$ cat config.mk
export PLATFORM = ihp-sg13g2
export DESIGN_NAME = pwm_measure
export DESIGN_NICKNAME = d
export VERILOG_FILES = /design/src/rtl/pwm_measure.sv
export SDC_FILE = /design/constraint.sdc
export NUM_CORES = 1
export LEC_CHECK = 0
export ABC_AREA = 1
export BUFFER_PORTS_ARGS = -buffer_cell sg13g2_buf_2
export CAP_MARGIN = 40
export CORE_MARGIN = 20
export CORE_UTILIZATION = 40
export DETAILED_ROUTE_END_ITERATION = 8
export RECOVER_POWER = 50
export SYNTH_ARGS = -nofsm -noshare
export SYNTH_HDL_FRONTEND = slang
export SYNTH_SLANG_ARGS = --single-unit
$ cat constraint.sdc
create_clock -name clk -period 3.05 [get_ports clk]
set_input_delay 0.1525 -clock clk [delete_from_list [all_inputs] [get_ports clk]]
set_output_delay 0.1525 -clock clk [all_outputs]
set_load 0.02 [all_outputs]
$ cat src/rtl/pwm_measure.sv
// PWM period and high-time meter: 2-flop synchronizer, optional glitch filter
// (enabled by defining PWM_MEASURE_FILTER_EN), edge detector, IDLE/HIGH/LOW FSM and no-edge timeout.
module pwm_measure #(
  parameter int unsigned TIMEOUT    = 1000000,
  parameter int unsigned FILTER_LEN = 4
) (
  input  logic        clk,
  input  logic        rst,
  input  logic        enable,
  input  logic        pwm_in,
  output logic [31:0] period,
  output logic [31:0] high_time,
  output logic        valid,
  output logic        timeout,
  output logic        level
);

  typedef enum logic [1:0] {
    IDLE = 2'd0,
    HIGH = 2'd1,
    LOW  = 2'd2
  } state_t;

  localparam logic [31:0] IDLE_LAST = 32'(TIMEOUT - 1);

  if (TIMEOUT < 2 || FILTER_LEN < 1 || FILTER_LEN > 255) begin : g_param_check
    $error("pwm_measure: TIMEOUT must be >= 2 and FILTER_LEN must be 1..255");
  end

  function automatic logic [31:0] sat_inc(input logic [31:0] v);
    return (v == '1) ? v : v + 32'd1;
  endfunction

  // ---------------------------------------------------------------------------
  // Input conditioning
  // ---------------------------------------------------------------------------
  logic sync_q1;
  logic sync_q2;

  // NOTE: clocked state always uses non-blocking (<=) so every flop samples
  // the pre-edge value of its neighbour; blocking here would collapse the
  // two synchronizer stages into one.
  always_ff @(posedge clk or posedge rst) begin
    if (rst) begin
      sync_q1 <= 1'b0;
      sync_q2 <= 1'b0;
    end else begin
      sync_q1 <= pwm_in;
      sync_q2 <= sync_q1;
    end
  end

  logic level_q;

`ifdef PWM_MEASURE_FILTER_EN
  localparam logic [7:0] FILT_LAST = 8'(FILTER_LEN - 1);

  logic [7:0] filt_cnt;

  // level only follows the synchronizer after FILTER_LEN differing samples in a row
  always_ff @(posedge clk or posedge rst) begin
    if (rst) begin
      level_q  <= 1'b0;
      filt_cnt <= '0;
    end else if (sync_q2 == level_q) begin
      filt_cnt <= '0;
    end else if (filt_cnt == FILT_LAST) begin
      level_q  <= sync_q2;
      filt_cnt <= '0;
    end else begin
      filt_cnt <= filt_cnt + 8'd1;
    end
  end
`else
  assign level_q = sync_q2;
`endif

  assign level = level_q;

  logic level_d1;
  logic rise;
  logic fall;
  logic any_edge;

  always_ff @(posedge clk or posedge rst) begin
    if (rst) level_d1 <= 1'b0;
    else     level_d1 <= level_q;
  end

  assign rise     = level_q & ~level_d1;
  assign fall     = ~level_q & level_d1;
  assign any_edge = rise | fall;

  // ---------------------------------------------------------------------------
  // Measurement FSM
  // ---------------------------------------------------------------------------
  state_t      state;
  state_t      next_state;
  logic [31:0] period_cnt;
  logic [31:0] high_cnt;
  logic [31:0] idle_cnt;

  logic timeout_hit;
  logic cnt_start;
  logic inc_period;
  logic inc_high;
  logic load_meas;

  always_ff @(posedge clk or posedge rst) begin
    if (rst) state <= IDLE;
    else     state <= next_state;
  end

  // NOTE: every always_comb output gets a default before any branch, so no
  // path leaves it unassigned and no latch is inferred.
  always_comb begin
    next_state = state;
    if (!enable || timeout_hit) begin
      next_state = IDLE;
    end else begin
      case (state)
        IDLE:    if (rise) next_state = HIGH;
        HIGH:    if (fall) next_state = LOW;
        LOW:     if (rise) next_state = HIGH;
        default: next_state = IDLE;
      endcase
    end
  end

  // A pending edge always beats the timeout, and a block already timed out
  // stays quiet until a full period is measured again.
  always_comb begin
    timeout_hit = enable && !any_edge && !timeout && (idle_cnt == IDLE_LAST);
    cnt_start   = 1'b0;
    inc_period  = 1'b0;
    inc_high    = 1'b0;
    load_meas   = 1'b0;
    if (enable && !timeout_hit) begin
      case (state)
        IDLE: cnt_start = rise;
        HIGH: begin
          inc_period = 1'b1;
          inc_high   = !fall;
        end
        LOW: begin
          if (rise) begin
            load_meas = 1'b1;
            cnt_start = 1'b1;
          end else begin
            inc_period = 1'b1;
          end
        end
        default: ;
      endcase
    end
  end

  // ---------------------------------------------------------------------------
  // Counters and result registers
  // ---------------------------------------------------------------------------
  always_ff @(posedge clk or posedge rst) begin
    if (rst) begin
      period_cnt <= '0;
      high_cnt   <= '0;
    end else if (!enable || timeout_hit) begin
      period_cnt <= '0;
      high_cnt   <= '0;
    end else if (cnt_start) begin
      period_cnt <= 32'd1;
      high_cnt   <= 32'd1;
    end else begin
      if (inc_period) period_cnt <= sat_inc(period_cnt);
      if (inc_high)   high_cnt   <= sat_inc(high_cnt);
    end
  end

  always_ff @(posedge clk or posedge rst) begin
    if (rst) begin
      idle_cnt <= '0;
    end else if (!enable || any_edge) begin
      idle_cnt <= '0;
    end else begin
      idle_cnt <= sat_inc(idle_cnt);
    end
  end

  always_ff @(posedge clk or posedge rst) begin
    if (rst) begin
      period    <= '0;
      high_time <= '0;
      valid     <= 1'b0;
      timeout   <= 1'b0;
    end else begin
      valid <= load_meas | timeout_hit;
      if (load_meas) begin
        period    <= period_cnt;
        high_time <= high_cnt;
        timeout   <= 1'b0;
      end else if (timeout_hit) begin
        period    <= '0;
        high_time <= '0;
        timeout   <= 1'b1;
      end
    end
  end

endmodule

==> metrics.txt, run 1 <==
status=finished with violations; failing checks=fanout limit; Post-synth top cells=nand2_1 (189), dfrbpq_1 (167), o21ai_1 (118); ratio of cells with drive above 1 in the final layout=7.89%; Min-Delay Path Class=primary input to asynchronous set/reset pin; Metal2 Wirelength=13.9 mm; Highest Signal Layer=Metal5; delay-heaviest family, CP=simple AND/OR/NAND/NOR gates; port bufs=70; crit-path cells=nand2_2 -> nor3_2 -> nand4_1 -> buf_2 -> nor3_2 -> nand4_1 -> nor3_2 -> nand4_1 -> nor3_2 -> nand4_1 -> nor3_2 -> nand4_1 -> buf_1 -> buf_1 -> buf_1 -> buf_1 -> buf_1 -> o21ai_1 -> nand4_1 -> nand2_1; Post-Synthesis Cells=922; drt via density=5.91; max-fanout violation count=1; post-synthesis simple-gate area fraction=25.9%; total gr overflow=0; main area contributors after synthesis=dfrbpq_1 (57%), nand2_1 (9.5%), o21ai_1 (7.4%), inv_1 (4.3%), nand3_1 (3.6%); Root Buffer=buf_8; Detailed Routing Iterations Pass 1=4; CP most frequent cell=nand4_1; XOR/XNOR Fraction of Synth Area=0.603%; GP Congestion=0.502; Peak supply drop=0.00657 V; max-cap violations=0; critical path startpoint category=flip-flop; cell taking the most area after synthesis=dfrbpq_1; vias in the first global route=6745; syn nets=926; yosys warns=1; dpl ws=0.0588 ns; drt wl/cell=23.8 µm; DR WL Metal3=12.3 mm; CP Capture Type=flip-flop; Crit path largest cell delay=0.24 ns; highest fanout seen on the critical path=5; Crit Path Category=flip-flop to flip-flop; Detailed Place HPWL=19.8 mm; post-synth cell types=28; initial antenna violation count=0; die width=230 µm; overall routing resource usage=6.79%; Num CTS Buffers=49; most frequent cell after synthesis=nand2_1; complex-gate fraction of the synthesized area=9.52%; CP bufs+invs=6; tap cells=0; count of pins over their slew limit=0; final worst slack=0.213 ns; DR vias=6665; I/O pin count=71; cell row count=49; top_reg_cell synth=dfrbpq_1; Seq/Total Area, Yosys=56.6%; clk_skew=0.0166 ns; CP max stage cell=dfrbpq_1; routed length on Metal4=663 µm; Final #Nets=1127; register bit total from synthesis=167; Placement Cell Area=15400 µm²; Routed Antenna Nets=0; final core utilization=48.6%; Design Area, Final=17100 µm²; Die Area=52900 µm²; Post-Route WL=26.8 mm; first-pass GRT wire length=42.1 mm; relative slew slack=82.7%; post-route clock period utilization=93.0%; Yosys top cell area share=56.6%; Avg Cell Area, Syn=15.7 µm²; worst-skew pair later-pin latency=0.38 ns; largest net degree at the start of global routing=17; CTS max path bufs=3; synthesis-to-layout area growth=18.1%; minimum clock period=2.84 ns; clk sink count=167; Initial DRC Count=311; Setup-failing EPs final=0; Core ar.=35100 µm²; DRC=0; Mapped Area=14400 µm²; Starting Density=41.1%; chip height=230 µm; WP data arrival=3.09 ns; Pleak=1210 nW; largest family of logic cells by synthesized area=simple AND/OR/NAND/NOR gates; Max Fclk=353 MHz; clk slew on worst S/H paths=0.03 ns; mux cell area share after synthesis=0.126%; CTS tree=built; final hold viol count=0; WP data required=3.30 ns; Power Density=331 nW/µm²; H-tree Lvls=5; n_diodes=0; worst slew pin tran=0.434 ns
==> worst paths after layout <==
kind	from	end	slack [ns]	cells past startpoint
max	high_cnt[0]$_DFFE_PP0P_	high_cnt[29]$_DFFE_PP0P_	0.21	20
min	rst	idle_cnt[10]$_DFFE_PP0P_	0.14	2
max reg2reg	high_cnt[0]$_DFFE_PP0P_	high_cnt[29]$_DFFE_PP0P_	0.21	20
min reg2reg	sync_q1$_DFF_PP0_	level$_DFF_PP0_	0.20	0
max in group asynchronous	rst	period[0]$_DFFE_PP0P_	1.88	6
min in group clk	sync_q1$_DFF_PP0_	level$_DFF_PP0_	0.20	0
==> where the power goes <==
part	total (mW)	internal, mW	switching [mW]
Clock	2.28	1.56	0.714
Sequential	3.11	3.08	0.0303
Combinational	0.258	0.0788	0.180
==> cells in the final DEF, fill, tap and decap left out <==
| cell | n |
|---|---|
| nor2b_1 | 4 |
| dlygate4sd3_1 | 1 |
| nor2_2 | 2 |
| a21oi_1 | 27 |
| o21ai_1 | 118 |
| a21oi_2 | 1 |
| nor3_1 | 36 |
| nor3_2 | 12 |
| nand4_1 | 44 |
| nand2_2 | 2 |
| nand2b_1 | 12 |
| buf_8 | 35 |
| nor4_1 | 6 |
| or2_1 | 2 |
| nor4_2 | 1 |
| xor2_1 | 2 |
| nand3_1 | 58 |
| a21o_1 | 4 |
| buf_1 | 171 |
| and3_1 | 2 |
| nand3b_1 | 4 |
| inv_2 | 2 |
| inv_1 | 121 |
| dfrbpq_1 | 167 |
| buf_16 | 16 |
| nor2_1 | 60 |
| and2_1 | 6 |
| xnor2_1 | 4 |
| mux2_1 | 1 |
| nand2_1 | 189 |
| buf_2 | 18 |
==> kinds of logic after synthesis <==
group / Yosys count
AND/OR/NAND/NOR: 440
flip-flops: 167
buffers and inverters: 158
AO/OA/AOI/OAI: 150
XOR/XNOR: 6
multiplexers: 1
==> repair_timing <==
| item | CTS | global route |
|---|---|---|
| setup buffers | 0 | 27 |
| resized for setup | 0 | 8 |
| hold endpoints to repair | 1 | 0 |
| hold buffers | 1 | 0 |
| setup endpoints to repair | 0 | 64 |
==> registers in the layout, indices dropped and copies added, names as in the netlist <==
signal / count
level_d1: 1
period: 32
sync_q1: 1
high_time: 32
high_cnt: 32
level: 1
idle_cnt: 32
state: 2
period_cnt: 32
valid: 1
timeout: 1
==> area by class of cell <==
type / instances / area (µm²)
Clock buffer: 49 / 1500
Clock inverter: 7 / 38.1
Fill cell: 2052 / 18000
Inverter: 116 / 635
Multi-Input combinational cell: 597 / 5250
Sequential cell: 167 / 8180
Timing Repair Buffer: 192 / 1470
==> worst register-to-register path: stages, from the launching register on <==
cell	delay (ns)
dfrbpq_1	0.24
nand2_2	0.11
nor3_2	0.16
nand4_1	0.13
buf_2	0.11
nor3_2	0.13
nand4_1	0.20
nor3_2	0.15
nand4_1	0.17
nor3_2	0.11
nand4_1	0.15
nor3_2	0.14
nand4_1	0.22
buf_1	0.12
buf_1	0.07
buf_1	0.07
buf_1	0.08
buf_1	0.07
o21ai_1	0.10
nand4_1	0.13
nand2_1	0.06
==> metrics by stage <==
stage                     power (mW)  std cells  hold WS [ns]  setup TNS [ns]
final                           5.64       1128         0.141               0
after global placement          3.41       1043         0.185               0
after floorplan                 3.30        922         0.184               0
after CTS                       5.70       1101        0.0363               0
after detailed placement        3.41       1044         0.189               0
after global routing            5.82       1128         0.120          -0.266
==> layer usage <==
| layer | vias up | track usage, % |
|---|---|---|
| Metal4 | 4 | 0.0416 |
| Metal2 | 2951 | 16.4 |
| Metal3 | 120 | 11.2 |
| Metal1 | 3590 | - |
| Metal5 | - | 0 |
Note: power is estimated with default switching activity, not from simulation.
==> run 2, diff against run 1 <==
--- a/config.mk
+++ b/config.mk
@@ -5,12 +5,12 @@
 export SDC_FILE = /design/constraint.sdc
 export NUM_CORES = 1
 export LEC_CHECK = 0
-export ABC_AREA = 1
 export BUFFER_PORTS_ARGS = -buffer_cell sg13g2_buf_2
 export CAP_MARGIN = 40
 export CORE_MARGIN = 20
 export CORE_UTILIZATION = 40
 export DETAILED_ROUTE_END_ITERATION = 8
+export PLACE_DENSITY = 0.7
 export RECOVER_POWER = 50
 export SYNTH_ARGS = -nofsm -noshare
 export SYNTH_HDL_FRONTEND = slang
==> metrics.txt, run 2 <==
status=finished with violations; failing checks=fanout limit; overall routing resource usage=6.81%; Starting Density=41.0%; syn nets=958; Critical R2R Capture=high_cnt[29]$_DFFE_PP0P_; relative slew slack=76.1%; DR vias=7132; synthesis-to-layout area growth=12.9%; chip height=237 µm; post-synth cell types=35; tap cells=0; Post-synth top cells=dfrbpq_1 (167), nand3_1 (116), o21ai_1 (107); worst reg2reg path depth=8; Hold-fix buffers, CTS=1; setup_tns=0 ns; port bufs=70; Worst Setup EP=high_cnt[29]$_DFFE_PP0P_; Crit Path Category=flip-flop to flip-flop; Num CTS Buffers=49; R2R Path Start=high_cnt[17]$_DFFE_PP0P_; cell taking the most area after synthesis=dfrbpq_1; die width=237 µm; DRC=0; max-fanout violation count=1; Mapped Area=15500 µm²; Tot Pwr=5.46 mW; Root Buffer=buf_8; H-tree Lvls=5; I/O pin count=71; final hold viol count=0; clk_skew=0.00591 ns; DR WL Metal3=13.1 mm; total gr overflow=0; WP data required=3.29 ns; Seq/Total Area, Yosys=52.8%; Post-CTS Resized=0; Avg Cell Area, Syn=16.2 µm²; commonest non-fill, non-tap cell in the layout=dfrbpq_1; WP data arrival=2.31 ns; drt via density=6.56; largest net degree at the start of global routing=17; switching power=0.845 mW; cell row count=51; clk slew on worst S/H paths=0.03 ns; highest fanout seen on the critical path=8; max-cap violations=0; worst-skew pair later-pin latency=0.37 ns; Setup Fix Bufs, Post-CTS=0; Final #Nets=1087; most frequent cells in the layout=dfrbpq_1 (167), buf_1 (152), nand3_1 (116); GP Congestion=0.472; initial antenna violation count=0; clk sink count=167; Detailed Routing Iterations Pass 1=6; minimum clock period=2.07 ns; sequential share of power=55.4%; Crit. Startpoint=high_cnt[17]$_DFFE_PP0P_; Routed Antenna Nets=0; Max Fclk=483 MHz; Setup-failing EPs final=0; R2R Setup Slk=0.98 ns; top_reg_cell synth=dfrbpq_1; first-pass GRT wire length=45.4 mm; critical path startpoint category=flip-flop; combinational share of power=2.9%; Metal2 Wirelength=14.3 mm; Core ar.=37800 µm²; Post-Route WL=28.0 mm; clock share of power=41.7%; Post-Synthesis Cells=954; CTS tree=built; register bit total from synthesis=167; Detailed Place HPWL=21.3 mm; drt wl/cell=25.7 µm; Min-Delay Path Class=primary input to flip-flop; Int Pwr=4.61 mW; yosys warns=1; RSZ-0062 raised after global routing=no; post-route clock period utilization=67.8%; worst slew pin tran=0.598 ns; ratio of cells with drive above 1 in the final layout=7.17%; Peak supply drop=0.00602 V; Yosys top cell area share=52.8%; final core utilization=46.2%; n_diodes=0; Die Area=56100 µm²; Pleak=1360 nW; Initial DRC Count=311; vias in the first global route=7157; routed length on Metal4=627 µm; most frequent cell after synthesis=dfrbpq_1; Power Density=312 nW/µm²; main area contributors after synthesis=dfrbpq_1 (53%), nand3_1 (6.8%), o21ai_1 (6.3%), nor2_1 (3.1%), nand2_1 (3.0%); CTS max path bufs=3; hold_sp=enable; count of pins over their slew limit=0; sw frac=15.5%; CP Capture Type=flip-flop
## run 2: changes by cell type after synthesis, sizes merged, moves of 11 or more
cell	delta
a21oi	+16
nand3	+58
buf	+40
o21ai	-11
nand2	-126
inv	-33
nor4	+13
and4	+24
xnor2	+17
nor3	-14
a22oi	+15
## run 2: layout make-up
type	instances	area (µm²)
Clock buffer	49	1500
Multi-Input combinational cell	622	6140
Timing Repair Buffer	160	1180
Sequential cell	167	8180
Clock inverter	7	38.1
Inverter	83	452
Fill cell	2254	20400
## run 2: metal layers
layer	vias to the layer above	GRT usage [%]	part of all wire [%]
Metal1	3711	-	-
Metal2	3309	16.4	51
Metal3	112	11.4	47
Metal4	0	0	2.2
Metal5	-	0	0
## run 2: power by group through the flow
stage,registers (mW),logic [mW],clock network (mW)
floorplan,3.06,0.112,0
CTS,3.03,0.160,2.30
global route,3.03,0.176,2.40
detailed placement,3.05,0.158,0
global placement,3.05,0.155,0
finish,3.03,0.157,2.28
## run 2: worst min-delay path by stage
stage / end / cells after the start / slack (ns)
6_report: idle_cnt[8]$_DFFE_PP0P_ / 3 / 0.04
5_1_grt: idle_cnt[8]$_DFFE_PP0P_ / 3 / 0.03
4_1_cts: idle_cnt[8]$_DFFE_PP0P_ / 3 / 0.01
3_5_place_dp: level$_DFF_PP0_ / 0 / 0.19
3_3_place_gp: level$_DFF_PP0_ / 0 / 0.19
2_1_floorplan: level$_DFF_PP0_ / 0 / 0.18
## run 2: metrics by stage
stage	hold WS [ns]	setup slack [ns]	cells	instance area, µm²
floorplan	0.184	1.24	954	15500
global placement	0.186	1.10	1031	16100
detailed placement	0.186	1.01	1031	16100
CTS	0.0122	0.952	1088	17600
global route	0.0293	0.776	1088	17500
finish	0.0370	0.981	1088	17500
## run 2: worst max-delay path: stages, from the launching register on
cell and delay, ns:
dfrbpq_1 0.22, nand3_1 0.22, nor4_1 0.24, nand4_1 0.22, a221oi_1 0.43, buf_1 0.22
buf_1 0.20, a21oi_1 0.07, o21ai_1 0.10
## run 2: cells by family (layout without fill, tap and decap cells)
family | count (synthesis) | in the layout | share of synthesized area, %
simple gates | 414 | 414 | 25.5
compound gates | 174 | 174 | 10.8
flops | 167 | 167 | 52.8
buf+inv | 165 | 299 | 7.63
xor+xnor | 30 | 30 | 2.81
mux | 4 | 4 | 0.468
==> run 3, diff against run 2 <==
--- a/config.mk
+++ b/config.mk
@@ -5,6 +5,7 @@
 export SDC_FILE = /design/constraint.sdc
 export NUM_CORES = 1
 export LEC_CHECK = 0
+export ABC_AREA = 1
 export BUFFER_PORTS_ARGS = -buffer_cell sg13g2_buf_2
 export CAP_MARGIN = 40
 export CORE_MARGIN = 20
==> constraint.sdc (replaced) <==
create_clock -name clk -period 1.7 [get_ports clk]
set_input_delay 0.085 -clock clk [delete_from_list [all_inputs] [get_ports clk]]
set_output_delay 0.085 -clock clk [all_outputs]
set_load 0.02 [all_outputs]
==> metrics.txt, run 3 (synthesis results as in run 1) <==
delay-heaviest family, CP=simple AND/OR/NAND/NOR gates; DR vias=8110; Die Area=52900 µm²; R2R Path Start=period_cnt[0]$_DFFE_PP0P_; WP data arrival=2.79 ns; drt via density=5.70; Core ar.=35100 µm²; Setup-failing EPs final=164; worst reg2reg path depth=17; Placement Cell Area=17200 µm²; max-cap violations=0; Int Pwr=8.63 mW; count of pins over their slew limit=0; GP Congestion=0.495; Max Fclk=389 MHz; Design Area, Final=21400 µm²; clk slew on worst S/H paths=0.03 ns; DRC=0; RSZ-0062 raised after global routing=yes; chip height=230 µm; Final Non-Filler Cells=1422; WHS=0.0713 ns; n_diodes=0; # fillers=1691; WHS Path Cells=4; dpl ws=-0.713 ns; final core utilization=60.9%; most frequent cells in the layout=buf_1 (336), dfrbpq_1 (161), o21ai_1 (118); minimum clock period=2.57 ns; Crit path largest cell delay=0.19 ns; overall routing resource usage=8.33%; hold endpoint=idle_cnt[15]$_DFFE_PP0P_; critical path startpoint category=flip-flop; highest fanout seen on the critical path=4; CP Capture Type=flip-flop; Starting Density=41.1%; Post-Place Cells=1216; first-pass GRT wire length=52.0 mm; H-tree Lvls=5; Min-Delay Path Class=primary input to flip-flop; Initial DRC Count=491; Detailed Place HPWL=22.0 mm; vias in the first global route=8080; total gr overflow=0; Peak supply drop=0.00935 V; tap cells=0; commonest non-fill, non-tap cell in the layout=buf_1; Critical R2R Capture=period_cnt[0]$_DFFE_PP0P_; crit-path cells=nand2_2 -> nor3_2 -> nand4_1 -> nor3_2 -> nand4_1 -> nor3_2 -> buf_1 -> nand4_1 -> nor3_2 -> nand4_1 -> nor3_2 -> nand4_1 -> nor4_2 -> a21oi_2 -> buf_8 -> buf_8 -> o21ai_1; clk sink count=167; relative slew slack=90.2%; sw frac=17.2%; clk_skew=0.0119 ns; max-fanout violation count=1; drt wl/cell=24.1 µm; Crit Path Category=flip-flop to flip-flop; combinational share of power=6.7%; CP bufs+invs=3; Num CTS Buffers=49; switching power=1.79 mW; largest net degree at the start of global routing=17; Final #Nets=1420; R2R Setup Slk=-0.87 ns; clock share of power=39.8%; CTS max path bufs=3; ratio of cells with drive above 1 in the final layout=28.0%; post-route clock period utilization=151%; WP data required=1.92 ns; cell row count=49; Power Density=487 nW/µm²; die width=230 µm; Root Buffer=buf_8; Routed Antenna Nets=0; port bufs=70; hold_sp=enable; status=finished with violations; Post-Route WL=34.3 mm; CTS tree=built; worst slew pin tran=0.246 ns; Pleak=1040 nW; failing checks=fanout limit, setup timing; final worst slack=-0.871 ns; I/O pin count=71; synthesis-to-layout area growth=48.1%; CP max stage cell=dfrbpq_2; Detailed Routing Iterations Pass 1=4; sequential share of power=53.5%; initial antenna violation count=0; final hold viol count=0; worst-skew pair later-pin latency=0.38 ns
## run 3: cell count changes in the layout (fill, tap and decap cells not counted), sizes merged, moves of 16 or more
cell   change
nand2    +126
and4      -24
xnor2     -17
inv       +33
buf      +326
a21oi     -16
nand3     -58
## run 3: how the worst max path moves through the flow
stage	slack, ns	end	startpoint	cells after the start
final	-0.87	period_cnt[0]$_DFFE_PP0P_	period_cnt[0]$_DFFE_PP0P_	17
after global routing	-1.02	period_cnt[0]$_DFFE_PP0P_	period_cnt[0]$_DFFE_PP0P_	17
after CTS	-0.67	high_cnt[24]$_DFFE_PP0P_	high_cnt[0]$_DFFE_PP0P_	17
after detailed placement	-0.71	high_cnt[4]$_DFFE_PP0P_	high_cnt[0]$_DFFE_PP0P_	17
after global placement	-0.54	high_cnt[5]$_DFFE_PP0P_	high_cnt[3]$_DFFE_PP0P_	17
after floorplan	-0.87	high_cnt[11]$_DFFE_PP0P_	high_cnt[0]$_DFFE_PP0P_	18
## run 3: timing repair
action | in CTS | in global routing
hold buffers | 1 | 0
setup buffers | 135 | 38
pin swaps | 34 | 36
resized for setup | 129 | 112
setup endpoints to repair | 162 | 164
endpoints found under the hold margin | 1 | 0
## run 3: power by group through the flow
stage               sequential, mW  clock, mW  combinational (mW)
finish                        5.58       4.15               0.699
global route                  5.59       4.36               0.756
global placement              5.62          0               0.581
detailed placement            5.62          0               0.590
CTS                           5.58       4.16               0.667
floorplan                     5.70          0               0.242
## run 3: worst min-delay path, cell delays in order
cell      delay [ns]
buf_2           0.07
nand3b_1        0.08
buf_1           0.12
nor3_2          0.05
## run 3: metal layers
layer	global-route usage, %	wire length [µm]
Metal2	21.4	19000
Metal3	12.2	13500
Metal4	0.724	1770
Metal5	0	37
## run 3: through the flow
step | power [mW] | TNS [ns]
after detailed placement | 6.21 | -63.05
after global placement | 6.20 | -52.90
after global routing | 10.7 | -112.24
after floorplan | 5.94 | -56.01
final | 10.4 | -86.86
after CTS | 10.4 | -61.91
## run 3: cell type report
type | count | area, µm² | share of cell area, %
clock buffer | 50 | 1510 | 7.06
sequential | 167 | 8190 | 38.3
multi-input combinational | 597 | 5930 | 27.7
clock inverter | 7 | 38.1 | 0.178
timing repair buffer | 485 | 5020 | 23.5
inverter | 116 | 700 | 3.27
